### src/rtl/pattern_pkg.sv
// Constants shared by the serial pattern detector and the match LED controller.
package pattern_pkg;

    localparam int unsigned HOLD_CYCLES_DEF = 100_000_000;
    localparam int unsigned CNT_W_DEF       = 8;

    localparam int unsigned DET_PAT_LEN = 7;
    localparam logic [DET_PAT_LEN-1:0] DET_PATTERN = 7'b1010111;

    localparam logic ST_IDLE = 1'b0;
    localparam logic ST_HOLD = 1'b1;

    typedef enum logic {
        StIdle = ST_IDLE,
        StHold = ST_HOLD
    } led_state_e;

endpackage

### src/rtl/hold_timer.sv
// Loadable down-counter for the LED hold time; zero flags an expired hold.
module hold_timer #(
    parameter int unsigned W = 8
) (
    input  logic         clk,
    input  logic         reset,
    input  logic         clear,
    input  logic         load,
    input  logic [W-1:0] load_val,
    input  logic         dec,
    output logic         zero
);

    logic [W-1:0] cnt_q;

    always_ff @(posedge clk or negedge reset) begin
        if (!reset) begin
            cnt_q <= '0;
        end else if (clear) begin
            cnt_q <= '0;
        end else if (load) begin
            cnt_q <= load_val;
        end else if (dec && (cnt_q != '0)) begin
            cnt_q <= cnt_q - W'(1);
        end
    end

    assign zero = (cnt_q == '0);

endmodule

### src/rtl/match_led_ctrl.sv
// Registers the detector match pulse, counts match events and holds an LED per event.
// Define MATCH_CNT_SAT_EN to make match_cnt saturate instead of wrapping.
module match_led_ctrl
    import pattern_pkg::*;
#(
    parameter int unsigned HOLD_CYCLES = HOLD_CYCLES_DEF,
    parameter int unsigned CNT_W       = CNT_W_DEF
) (
    input  logic             clk,
    input  logic             reset,
    input  logic             match_in,
    input  logic             clear,
    output logic             led,
    output logic [CNT_W-1:0] match_cnt,
    output logic             seen
);

    localparam int unsigned HOLD_W = $clog2(HOLD_CYCLES) + 1;
    localparam logic [HOLD_W-1:0] HOLD_RELOAD = HOLD_W'(HOLD_CYCLES - 1);

    logic match_q, match_d;
    logic match_evt;

    led_state_e       state_q, state_d;
    logic             led_q, led_d;
    logic [CNT_W-1:0] cnt_q, cnt_d, cnt_inc;
    logic             seen_q, seen_d;

    logic tmr_load, tmr_dec, tmr_clear, tmr_zero;

    // Two flops isolate the possibly combinational match_in from everything else.
    always_ff @(posedge clk or negedge reset) begin
        if (!reset) begin
            match_q <= 1'b0;
            match_d <= 1'b0;
        end else begin
            match_q <= match_in;
            match_d <= match_q;
        end
    end

    assign match_evt = match_q & ~match_d;

`ifdef MATCH_CNT_SAT_EN
    assign cnt_inc = (cnt_q == {CNT_W{1'b1}}) ? cnt_q : cnt_q + CNT_W'(1);
`else
    assign cnt_inc = cnt_q + CNT_W'(1);
`endif

    hold_timer #(
        .W (HOLD_W)
    ) u_hold_timer (
        .clk      (clk),
        .reset    (reset),
        .clear    (tmr_clear),
        .load     (tmr_load),
        .load_val (HOLD_RELOAD),
        .dec      (tmr_dec),
        .zero     (tmr_zero)
    );

    always_comb begin
        state_d   = state_q;
        led_d     = led_q;
        cnt_d     = cnt_q;
        seen_d    = seen_q;
        tmr_load  = 1'b0;
        tmr_dec   = 1'b0;
        tmr_clear = 1'b0;

        if (clear) begin
            // A same-cycle event is dropped entirely.
            state_d   = StIdle;
            led_d     = 1'b0;
            cnt_d     = '0;
            seen_d    = 1'b0;
            tmr_clear = 1'b1;
        end else begin
            if (match_evt) begin
                cnt_d  = cnt_inc;
                seen_d = 1'b1;
            end
            case (state_q)
                StIdle: begin
                    led_d = 1'b0;
                    if (match_evt) begin
                        state_d  = StHold;
                        led_d    = 1'b1;
                        tmr_load = 1'b1;
                    end
                end
                StHold: begin
                    led_d = 1'b1;
                    if (match_evt) begin
                        tmr_load = 1'b1;
                    end else if (tmr_zero) begin
                        state_d = StIdle;
                        led_d   = 1'b0;
                    end else begin
                        tmr_dec = 1'b1;
                    end
                end
                default: begin
                    state_d = StIdle;
                    led_d   = 1'b0;
                end
            endcase
        end
    end

    always_ff @(posedge clk or negedge reset) begin
        if (!reset) begin
            state_q <= StIdle;
            led_q   <= 1'b0;
            cnt_q   <= '0;
            seen_q  <= 1'b0;
        end else begin
            state_q <= state_d;
            led_q   <= led_d;
            cnt_q   <= cnt_d;
            seen_q  <= seen_d;
        end
    end

    assign led       = led_q;
    assign match_cnt = cnt_q;
    assign seen      = seen_q;

endmodule

### config.mk
export PLATFORM = asap7
export DESIGN_NAME = match_led_ctrl
export DESIGN_NICKNAME = d
export VERILOG_FILES = /design/src/rtl/pattern_pkg.sv /design/src/rtl/hold_timer.sv /design/src/rtl/match_led_ctrl.sv
export SDC_FILE = /design/constraint.sdc
export NUM_CORES = 1
export LEC_CHECK = 0
export BUFFER_PORTS_ARGS = -buffer_cell BUFx2_ASAP7_75t_R
export CAP_MARGIN = 30
export CORE_ASPECT_RATIO = 1.2
export CORE_MARGIN = 1.5
export CORE_UTILIZATION = 60
export CORNER = WC
export DETAILED_ROUTE_END_ITERATION = 7
export GPL_TIMING_DRIVEN = 0
export PLACE_DENSITY_LB_ADDON = 0.25
export SLEW_MARGIN = 40
export SYNTH_ARGS = -nofsm -noshare
export SYNTH_HDL_FRONTEND = slang
export SYNTH_SLANG_ARGS = --single-unit
### constraint.sdc
# times in ps, capacitances in fF
create_clock -name clk -period 1210 [get_ports clk]
set_input_delay 242 -clock clk [delete_from_list [all_inputs] [get_ports clk]]
set_output_delay 242 -clock clk [all_outputs]
set_load 2 [all_outputs]
# Word level (Yosys, flattened, before mapping)
# Index checks and enable logic that the tools add are counted.
# totals
inputBits,4
elab_cells,33
ff_bits,40
# op_classes
bitwise_logic,3
add_sub_neg,2
n_mux,17
n_reduce_logical,5
# op_table
op,count
28-bit two-way mux,3
28-bit zero test,1
28-bit nonzero test,1
"28-bit by 1-bit subtractor with 28-bit output, second input constant",1
8-bit two-way mux,2
1-bit two-way mux,11
"8-bit by 1-bit adder with 8-bit output, second input constant",1
3-bit nonzero test,1
1-bit NOT,2
1-bit case mux with 2 select lines,1
2-bit nonzero test,1
1-bit bitwise AND,1
1-bit logical AND,1

# Logic depth before layout (Yosys ltp)
# Gate-level depths: netlist of the first run.
# logic_depth
ltp_word,9
mapped_depth,8
depth_no_buf,5

# Hierarchy
# A second synthesis of the first run with hierarchy kept.
# unflattened
cells_unflattened,326
area_unflattened_um2,41.918
# modules_own_cells
module,instances,area_each_um2,seq_area_each_um2,cells_each
hold_timer,1,33.505,10.614,267
match_led_ctrl,1,8.413,4.549,59

# Worst setup path before layout of the first run
# No wires, ideal clock.
# synth_path
path_kind,in2reg
startpoint,input port clear
endpoint,register u_hold_timer.cnt_q[10]
t_arrival_ps,435.2
cell_stages,5
setup_ps,34.6
slack_ps,740.1
path_buffers,1
cell_sequence,INVx1 > AND2x2 > BUFx2 > AND4x1 > AO21x1
# synth_between
elab_chain_cells,3
# synth_lines
item,line_no,text
start: declaration,match_led_ctrl.sv:12,"input logic clear,"
1-bit two-way mux,match_led_ctrl.sv:71,if (clear) begin
28-bit two-way mux or 1-bit logical AND (tied branches),"hold_timer.sv:21, hold_timer.sv:23",
28-bit two-way mux or 3-bit nonzero test (tied branches),n/a,
end signal: assignment,hold_timer.sv:22,cnt_q <= load_val;
end signal: assignment,hold_timer.sv:24,cnt_q <= cnt_q - W'(1);
end: declaration,hold_timer.sv:14,logic [W-1:0] cnt_q;
# Several ways; a longest one is shown, not always the timed one.
# A chain may end at the register's enable or synchronous reset.

# Final worst setup path of the first run
# layout_path
startpoint,register led_q (netlist: led)
endpoint,output port led
# layout_lines
item,line_no,text
start: declaration,match_led_ctrl.sv:25,"logic led_q, led_d;"
start signal: assignment,match_led_ctrl.sv:119,led_q <= led_d;
end: declaration,match_led_ctrl.sv:13,"output logic led,"
# No word-level cell between the ends.

==> impl_metrics.json, run 1 <==
{
  "grt.total_usage_pct": 6.80,
  "share_of_synthesized_cell_area_in_full_adder_half_adder_and_majority_cells_pct": 0,
  "worst_ep_arrival_time_ps": 285,
  "detailedRoute.firstIterationViolations": 67,
  "synth_to_layout_area_growth_pct": 15.3,
  "ys_types": 34,
  "synth-seq-cells": 40,
  "path_class": "reg2out",
  "slew_violations": 0,
  "synth_xor_xnor_area_share_pct": 3.68,
  "die_x_um": 10,
  "aggregate_routed_wire_length_um": 636,
  "worst_pin_slew_ps": 97.4,
  "ctsRootBufferMaster": "BUFx2_ASAP7_75t_R",
  "slowest_cell_delay_on_critical_path_ps": 104,
  "core-area_sq_um": 56.4,
  "grt_first_pass_wirelength_um": 1030,
  "ctsHtreeMaxLevel": 2,
  "crit_path_cell_trace": "BUFx6f, INVx1, BUFx2",
  "worst_setup_sp_type": "flip-flop",
  "count_of_vias_placed_by_the_detailed_router": 2509,
  "nets": 308,
  "numPortBuffers": 13,
  "cts_buffers": 5,
  "maxSlewHeadroom_pct": 69.6,
  "end_kind": "primary output",
  "detail_route.wl_per_cell_um": 1.74,
  "detail_route.first_pass.iterations": 4,
  "final.min_clock_period_ps": 527,
  "total_switching_power_w": 0.0000242,
  "timing.critical_path.buf_inv": 3,
  "crit_fanout": 10,
  "ff_to_ff_setup_slack_ps": 722,
  "routedLengthm2_um": 211,
  "insertion_delay_ps": 83,
  "power.combinational.fraction_pct": 35.8,
  "share_of_synthesized_cell_area_in_and_or_nand_and_nor_gates_pct": 27.2,
  "cpMaxStageDelayCell": "DFFASRHQNx1_ASAP7_75t_R",
  "cp_data_required_time_ps": 968,
  "initial_utilization_pct": 62.5,
  "post_synth_main_area_contributors": "DFFASRHQNx1_ASAP7_75t_R (43%), AND3x1_ASAP7_75t_R (6.9%), INVx1_ASAP7_75t_R (3.8%)",
  "seq_total_area_yosys_pct": 43.0,
  "finalSetupViolCount": 0,
  "reg2reg_to": "u_hold_timer.cnt_q[23]$_DFFE_PN0P_",
  "synth_cells": 243,
  "finalSetupTns_ps": 0,
  "yosys.area.top_type": "DFFASRHQNx1_ASAP7_75t_R",
  "globalRoute.totalOverflow": 0,
  "p_per_area_mw_per_mm2": 1490,
  "asyncSetResetFlopFracSynth_pct": 100,
  "first_global_vias": 2226,
  "dominantRegCellSynth": "DFFASRHQNx1_ASAP7_75t_R",
  "regArea_sq_um": 15.2,
  "worstRegToRegCells": 6,
  "worstSetupEndpoint": "led",
  "whs_ps": 82.6,
  "maxCapViolCount": 0,
  "rsz0062_at_grt": "no",
  "viasPerCell": 6.87,
  "timing.rr.start": "u_hold_timer.cnt_q[2]$_DFFE_PN0P_",
  "route.m4.wl_um": 74,
  "nFillCells": 293,
  "final_hold_vios": 0,
  "preCtsSetupSlack_ps": 664,
  "antenna_left": 0,
  "swShare_pct": 39.7,
  "outcome": "finished clean",
  "clock.fmax_ghz": 1.90,
  "clock-skew-final_ps": 9.00,
  "power.static_leakage_nw": 398,
  "synth.most_common_cell": "DFFASRHQNx1_ASAP7_75t_R",
  "drive_gt1_share_pct": 25.6,
  "critPathLaunch": "led$_DFF_PN0_",
  "antenna_cells_inserted": 0,
  "fin_ws_ps": 683,
  "synth.top_cells.by_count": "DFFASRHQNx1_ASAP7_75t_R (40), INVx1_ASAP7_75t_R (31), AND3x1_ASAP7_75t_R (28)",
  "seq_power_share_pct": 40.1,
  "area_taken_by_multi_input_logic_gates_sq_um": 17.3,
  "crit_family": "flip-flops",
  "share_clk_of_total_power_pct": 24.1,
  "detail_route.drc_violations": 0,
  "clock_path_buffers": 2,
  "die_h_um": 11.4,
  "wl_m3_um": 342,
  "cts_repair_resize_count": 0,
  "cts_num_sinks": 40,
  "timing.hold.worst.class": "reg2reg",
  "timing.final.crit_share_pct": 43.5,
  "post-cts-setup-buffers": 0,
  "dominant_combinational_cell_family_by_area_after_synthesis": "simple AND/OR/NAND/NOR gates",
  "design.die.area_sq_um": 114,
  "io-pin-count": 14,
  "synth_area_per_cell_sq_um": 0.145,
  "top_cell_type_s_share_of_synthesized_area_pct": 43.0,
  "largest_net_degree_at_the_start_of_global_routing": 41,
  "holdBufCountCts": 0,
  "synthesis.area_sq_um": 35.3,
  "fp-row-count": 30,
  "synthesis.yosys.warnings": 1,
  "worst-path-stages": 3,
  "cts_tree": "built",
  "vdd.ir_drop.worst_mv": 0.393,
  "place_congestion": 0.516,
  "clk_pin_slew_worst_paths_ps": 59,
  "hpwl_um": 463,
  "power_report.internal_total_w": 0.0000363,
  "synth_compound_area_share_pct": 18.2
}
-- worst register-to-register path, stage by stage, from the launching register on --
cell                     delay, ps
DFFASRHQNx1_ASAP7_75t_R        129
AND5x2_ASAP7_75t_R              87
AND3x1_ASAP7_75t_R              46
BUFx3_ASAP7_75t_R               40
AO21x1_ASAP7_75t_R              66
AO22x1_ASAP7_75t_R              48
AO221x2_ASAP7_75t_R             45
-- placed cells by master, fill, tap and decap left out, types with 5 or more instances in the layout --
cell type                 n
BUFx6f_ASAP7_75t_R        6
NOR2x1_ASAP7_75t_R        5
AND3x1_ASAP7_75t_R       28
INVx1_ASAP7_75t_R        31
AO32x1_ASAP7_75t_R        6
NAND2x1_ASAP7_75t_R       9
AND2x2_ASAP7_75t_R       12
DFFASRHQNx1_ASAP7_75t_R  40
OA21x2_ASAP7_75t_R        9
XNOR2x2_ASAP7_75t_R       6
BUFx2_ASAP7_75t_R        22
AND4x1_ASAP7_75t_R        8
AOI21x1_ASAP7_75t_R       9
OR4x1_ASAP7_75t_R         6
OR3x1_ASAP7_75t_R         7
TIEHIx1_ASAP7_75t_R      40
AO21x1_ASAP7_75t_R       15
-- final cells by class --
class | instances | area share (%)
clock inverters | 3 | 0.537
plain buffers | 13 | 3.48
flip-flops and latches | 40 | 37.3
tie cells | 40 | 4.30
multi-input cells | 158 | 42.5
well taps | 60 | 4.30
inverters | 31 | 3.33
clock buffers | 5 | 0.896
repair buffers | 15 | 3.37
-- sequential cells by signal, indices dropped and copies added (netlist names) --
name	cells
u_hold_timer.cnt_q	28
match_cnt	8
led	1
match_d	1
match_q	1
seen	1
-- routing by layer --
metal | up-vias | track usage, % | part of all wire (%)
M7 | - | 0 | 0
M6 | 0 | 0 | 0
M5 | 0 | 1.53 | 1.3
M4 | 13 | 2.28 | 12
M3 | 183 | 13.9 | 54
M2 | 1370 | 15.3 | 33
M1 | 943 | - | -
-- cell families (layout without fill, tap and decap cells) --
family,after synthesis,count (layout)
and+or+nand+nor,95,95
buffers and inverters,44,67
DFF,40,40
AOI/OAI and AO/OA,55,55
xor gates and xnor gates,8,8
other,1,40
-- power groups by stage --
stage	clock network [W]	logic (W)	registers (W)
after CTS	0.0000147	0.0000213	0.0000244
after floorplan	0	0.0000184	0.0000247
after global placement	0	0.0000210	0.0000250
final	0.0000147	0.0000217	0.0000244
after detailed placement	0	0.0000212	0.0000250
after global routing	0.0000157	0.0000227	0.0000246
-- how the worst min path moves through the flow --
stage	start	end	slack [ps]	depth (start not counted)
after floorplan	u_hold_timer.cnt_q[27]$_DFFE_PN0P_	u_hold_timer.cnt_q[27]$_DFFE_PN0P_	81	1
after global placement	u_hold_timer.cnt_q[27]$_DFFE_PN0P_	u_hold_timer.cnt_q[27]$_DFFE_PN0P_	84	1
after detailed placement	u_hold_timer.cnt_q[27]$_DFFE_PN0P_	u_hold_timer.cnt_q[27]$_DFFE_PN0P_	85	1
after CTS	u_hold_timer.cnt_q[27]$_DFFE_PN0P_	u_hold_timer.cnt_q[27]$_DFFE_PN0P_	83	1
after global routing	u_hold_timer.cnt_q[27]$_DFFE_PN0P_	u_hold_timer.cnt_q[27]$_DFFE_PN0P_	88	1
final	u_hold_timer.cnt_q[27]$_DFFE_PN0P_	u_hold_timer.cnt_q[27]$_DFFE_PN0P_	83	1
-- stage by stage --
stage / cells / power, W / instance area [sq um] / utilization [%]
finish: 365 / 0.0000608 / 40.7 / 72.1
global route: 365 / 0.0000630 / 40.7 / 72.1
CTS: 363 / 0.0000604 / 40.3 / 71.4
detailed placement: 355 / 0.0000462 / 39.7 / 70.4
global placement: 355 / 0.0000460 / 39.7 / 70.3
floorplan: 282 / 0.0000430 / 37.0 / -
Note: power is estimated with default switching activity, not from simulation.
==> run 2: changes to the inputs <==
==> constraint.sdc (replaced) <==
# times in ps, capacitances in fF
create_clock -name clk -period 520 [get_ports clk]
set_input_delay 104 -clock clk [delete_from_list [all_inputs] [get_ports clk]]
set_output_delay 104 -clock clk [all_outputs]
set_load 2 [all_outputs]
==> run 2 against run 1 <==
Compared with the run above: clock power up 130%; critical endpoint is now u_hold_timer.cnt_q[23]$_DFFE_PN0P_; clock skew up 1.0 ps; sequential share of layout area down 0.067 points; clock-buffer cell count unchanged; hold slack worse by 69 ps.
==> impl_metrics.json, run 2 (same netlist as run 1, synthesis figures left out) <==
{
  "regArea_sq_um": 15.2,
  "cpMaxStageDelayCell": "DFFASRHQNx1_ASAP7_75t_R",
  "synth_to_layout_area_growth_pct": 15.5,
  "final.min_clock_period_ps": 490,
  "final_hold_vios": 0,
  "detailedRoute.firstIterationViolations": 75,
  "cp_data_required_time_ps": 576,
  "first_global_vias": 2226,
  "clock.fmax_ghz": 2.04,
  "finalSetupViolCount": 0,
  "crit_fanout": 10,
  "worst_ep_arrival_time_ps": 546,
  "grt_first_pass_wirelength_um": 1030,
  "largest_reg_flops": 28,
  "finalSetupTns_ps": 0,
  "antenna_cells_inserted": 0,
  "end_kind": "flip-flop",
  "drive_gt1_share_pct": 25.8,
  "post-layout-total-power_w": 0.000141,
  "clk_pin_slew_worst_paths_ps": 59,
  "place_congestion": 0.516,
  "die_h_um": 11.4,
  "largest_net_degree_at_the_start_of_global_routing": 41,
  "power.static_leakage_nw": 399,
  "detail_route.wl_per_cell_um": 1.72,
  "cts_buffers": 5,
  "nFillCells": 292,
  "fin_ws_ps": 30.1,
  "maxCapViolCount": 0,
  "hpwl_um": 463,
  "preCtsSetupSlack_ps": 44.1,
  "grt.total_usage_pct": 6.80,
  "route.m4.wl_um": 75,
  "top_register": "u_hold_timer.cnt_q",
  "die_x_um": 10,
  "slew_violations": 0,
  "path_class": "reg2reg",
  "routed.top_layer": "M5",
  "detail_route.first_pass.iterations": 6,
  "timing.final.crit_share_pct": 94.2,
  "clock_path_buffers": 2,
  "slowest_cell_delay_on_critical_path_ps": 129,
  "area_taken_by_multi_input_logic_gates_sq_um": 17.3,
  "cts_repair_resize_count": 0,
  "vdd.ir_drop.worst_mv": 0.911,
  "core-area_sq_um": 56.4,
  "nets": 309,
  "design.die.area_sq_um": 114,
  "finalCoreUtilization_pct": 72.2,
  "crit_path_cell_trace": "AND5x2, AND3x1, BUFx3, AO21x1, AO22x1, AO221x2",
  "outcome": "finished clean",
  "viasPerCell": 6.91,
  "clock-skew-final_ps": 10.0,
  "fp-row-count": 30,
  "antenna_left": 0,
  "cts_tree": "built",
  "routedLengthm2_um": 206,
  "numPortBuffers": 13,
  "worst_setup_sp_type": "flip-flop",
  "insertion_delay_ps": 83,
  "p_per_area_mw_per_mm2": 3460,
  "cts_num_sinks": 40,
  "whs_ps": 14.0,
  "ctsRootBufferMaster": "BUFx2_ASAP7_75t_R",
  "timing.hold.worst.class": "in2reg",
  "initial_utilization_pct": 62.5,
  "ff_to_ff_setup_slack_ps": 30,
  "count_of_vias_placed_by_the_detailed_router": 2528,
  "layout_common_cells": "DFFASRHQNx1_ASAP7_75t_R (40), TIEHIx1_ASAP7_75t_R (40), INVx1_ASAP7_75t_R (31)",
  "worst_pin_slew_ps": 96.7,
  "maxSlewHeadroom_pct": 69.8,
  "globalRoute.totalOverflow": 0,
  "aggregate_routed_wire_length_um": 631,
  "io-pin-count": 14,
  "ctsHtreeMaxLevel": 2,
  "detail_route.drc_violations": 0,
  "wl_m3_um": 339,
  "rsz0062_at_grt": "no"
}
## run 2: area by class of cell
cell class	count	share of cell area, %
plain buffers	13	3.47
clock buffers	5	0.894
clock inverters	3	0.536
inverters	31	3.33
multi-input cells	158	42.5
flip-flops and latches	40	37.2
well taps	60	4.29
tie cells	40	4.29
repair buffers	16	3.54
## run 2: per-layer routing
metal | vias up | GRT usage, %
M1 | 945 | -
M2 | 1375 | 15.3
M3 | 193 | 13.9
M4 | 15 | 2.28
M5 | 0 | 1.53
M6 | 0 | 0
M7 | - | 0
## run 2: path summary, 6_finish.rpt
path	from	to	cells past startpoint
worst max-delay path	u_hold_timer.cnt_q[2]$_DFFE_PN0P_	u_hold_timer.cnt_q[23]$_DFFE_PN0P_	6
max in group asynchronous	reset	u_hold_timer.cnt_q[20]$_DFFE_PN0P_	3
min in group asynchronous	reset	match_cnt[6]$_DFFE_PN0P_	2
worst max register to register	u_hold_timer.cnt_q[2]$_DFFE_PN0P_	u_hold_timer.cnt_q[23]$_DFFE_PN0P_	6
worst min-delay path	match_in	match_q$_DFF_PN0_	1
worst min register to register	u_hold_timer.cnt_q[27]$_DFFE_PN0P_	u_hold_timer.cnt_q[27]$_DFFE_PN0P_	1
## run 2: where the power goes
group | internal [W] | leakage [nW] | switching (W) | total (W)
sequential | 0.0000515 | 79.7 | 0.00000511 | 0.0000567
combinational | 0.0000232 | 312 | 0.0000269 | 0.0000504
clock | 0.00000976 | 7.90 | 0.0000241 | 0.0000339
total | 0.0000845 | 399 | 0.0000561 | 0.000141
## run 2: through the flow
stage,area (sq um),cells
after floorplan,37.0,282
after global placement,39.7,355
after detailed placement,39.7,355
after CTS,40.3,363
after global routing,40.8,366
final,40.8,366
## run 2: worst max-delay path: cells and delay by family, from the launching register on
kind / cells / cell delay, ps
and+or+nand+nor: 2 / 132
DFF: 1 / 129
buffers and inverters: 1 / 40
AOI/OAI and AO/OA: 3 / 159
## run 2: what timing repair did
item | CTS | global route
endpoints found under the hold margin | 0 | 8
setup buffers | 0 | 0
hold buffers | 0 | 1
==> run 3: changes to the inputs <==
--- a/config.mk
+++ b/config.mk
@@ -6,14 +6,14 @@
 export NUM_CORES = 1
 export LEC_CHECK = 0
 export BUFFER_PORTS_ARGS = -buffer_cell BUFx2_ASAP7_75t_R
-export CAP_MARGIN = 30
 export CORE_ASPECT_RATIO = 1.2
 export CORE_MARGIN = 1.5
-export CORE_UTILIZATION = 60
+export CORE_UTILIZATION = 61
 export CORNER = WC
 export DETAILED_ROUTE_END_ITERATION = 7
 export GPL_TIMING_DRIVEN = 0
 export PLACE_DENSITY_LB_ADDON = 0.25
+export RECOVER_POWER = 100
 export SLEW_MARGIN = 40
 export SYNTH_ARGS = -nofsm -noshare
 export SYNTH_HDL_FRONTEND = slang
==> run 3 against run 2 <==
Compared with the run above: fmax grew 0.15%; register-to-register slack is essentially flat; final area shrank 0.86%; clock-buffer cell count grew 1; clock skew shrank 0.59 ps; via count shrank 0.24%.
==> impl_metrics.json, run 3 (same netlist as run 1, synthesis figures left out) <==
{
  "detail_route.wl_per_cell_um": 1.73,
  "die_x_um": 9.94,
  "globalRoute.totalOverflow": 0,
  "clock.fmax_ghz": 2.04,
  "crit_family": "compound AO/OA/AOI/OAI gates",
  "cp_data_required_time_ps": 575,
  "slowest_cell_delay_on_critical_path_ps": 123,
  "initial_utilization_pct": 63.0,
  "largest_net_degree_at_the_start_of_global_routing": 41,
  "power.static_leakage_nw": 389,
  "crit_fanout": 10,
  "worst_setup_sp_type": "flip-flop",
  "place_congestion": 0.519,
  "outcome": "finished clean",
  "finalSetupViolCount": 0,
  "detailedRoute.firstIterationViolations": 46,
  "detail_route.drc_violations": 0,
  "routedLengthm2_um": 215,
  "die_h_um": 11.3,
  "final_cells": 365,
  "route.m4.wl_um": 66,
  "finalSetupTns_ps": 0,
  "cts_num_sinks": 40,
  "clk_pin_slew_worst_paths_ps": 60,
  "maxSlewHeadroom_pct": 68.0,
  "top_register": "u_hold_timer.cnt_q",
  "cts_tree": "built",
  "grt_first_pass_wirelength_um": 1050,
  "fp-row-count": 30,
  "hpwl_um": 474,
  "final_hold_vios": 0,
  "first_global_vias": 2330,
  "antenna_cells_inserted": 0,
  "io-pin-count": 14,
  "dp.cells": 355,
  "crit_path_cell_trace": "AND4x1, BUFx6f, AND5x2, AO21x1, AO22x1, AO221x2",
  "drive_gt1_share_pct": 25.6,
  "aggregate_routed_wire_length_um": 631,
  "core-area_sq_um": 56.0,
  "cts_repair_resize_count": 0,
  "layout_common_cells": "DFFASRHQNx1_ASAP7_75t_R (40), TIEHIx1_ASAP7_75t_R (40), INVx1_ASAP7_75t_R (31)",
  "cpMaxStageDelayCell": "DFFASRHQNx1_ASAP7_75t_R",
  "path_class": "reg2reg",
  "end_kind": "flip-flop",
  "cts_buffers": 5,
  "final.min_clock_period_ps": 489,
  "timing.critical_path.buf_inv": 1,
  "vdd.ir_drop.worst_mv": 0.926,
  "ctsHtreeMaxLevel": 2,
  "insertion_delay_ps": 81,
  "rsz0062_at_grt": "no",
  "design.die.area_sq_um": 113,
  "count_of_vias_placed_by_the_detailed_router": 2522,
  "nets": 308,
  "antenna_left": 0,
  "worst_pin_slew_ps": 102,
  "ctsRootBufferMaster": "BUFx2_ASAP7_75t_R",
  "timing.hold.worst.class": "in2async",
  "slew_violations": 0,
  "clock_path_buffers": 2,
  "wl_m3_um": 338,
  "maxCapViolCount": 0,
  "synth_to_layout_area_growth_pct": 14.5,
  "largest_reg_flops": 28,
  "worst_ep_arrival_time_ps": 544,
  "grt.total_usage_pct": 7.13,
  "timing.final.crit_share_pct": 94.1,
  "post-cts-setup-buffers": 0,
  "p_per_area_mw_per_mm2": 3590,
  "clock-skew-final_ps": 9.41,
  "detail_route.first_pass.iterations": 4,
  "viasPerCell": 6.91,
  "holdBufCountCts": 0,
  "numPortBuffers": 13
}
run 3: area by class of cell:
cell class,instances,area (sq um)
multi-input cells,158,17.3
inverters,31,1.36
flip-flops and latches,40,15.2
repair buffers,15,1.09
tie cells,40,1.75
well taps,60,1.75
clock buffers,6,0.569
clock inverters,2,0.160
plain buffers,13,1.27
fillers,309,15.6
run 3: metal layers:
metal  GRT usage (%)  up-vias  share of wire [%]
M7                 0        -                  0
M6                 0        0                  0
M5              1.67        0                1.4
M4              1.80       16                 10
M3              15.8      183                 54
M2              15.1     1380                 34
M1                 -      943                  -
run 3: where the power goes:
part           internal [W]  switching (W)  leakage [nW]
clock             0.0000155      0.0000236          11.4
combinational     0.0000223      0.0000268           298
sequential        0.0000515     0.00000508          79.7
total             0.0000893      0.0000555           389
run 3: per-stage QoR:
step | setup slack [ps] | util [%] | hold WS (ps) | cell area, sq um | total power [W]
final | 30.8 | 72.2 | 13.4 | 40.4 | 0.000145
after CTS | 34.0 | 72.2 | 14.2 | 40.4 | 0.000146
after global placement | 47.4 | 70.9 | 83.7 | 39.7 | 0.000106
after detailed placement | 43.4 | 70.9 | 84.6 | 39.7 | 0.000107
after global routing | 19.6 | 72.2 | 6.80 | 40.4 | 0.000151
after floorplan | 75.3 | - | 75.8 | 37.0 | 0.0000997
run 3: worst paths after layout:
check                                                         from                                  to  slack, ps  cells after the start
worst min-delay path                                         reset  u_hold_timer.cnt_q[10]$_DFFE_PN0P_         13                      1
worst max register to register  u_hold_timer.cnt_q[14]$_DFFE_PN0P_  u_hold_timer.cnt_q[23]$_DFFE_PN0P_         31                      6
worst max-delay path            u_hold_timer.cnt_q[14]$_DFFE_PN0P_  u_hold_timer.cnt_q[23]$_DFFE_PN0P_         31                      6
max in group asynchronous                                    reset  u_hold_timer.cnt_q[20]$_DFFE_PN0P_        390                      2
min in group clk                                          match_in                   match_q$_DFF_PN0_         15                      1
worst min register to register  u_hold_timer.cnt_q[27]$_DFFE_PN0P_  u_hold_timer.cnt_q[27]$_DFFE_PN0P_         83                      1
run 3: worst reg2reg max path, delay by kind of cell (launching register included):
kind / cells / stage delay, ps
compound gates: 3 / 167
simple gates: 2 / 138
flops: 1 / 123
buf+inv: 1 / 34
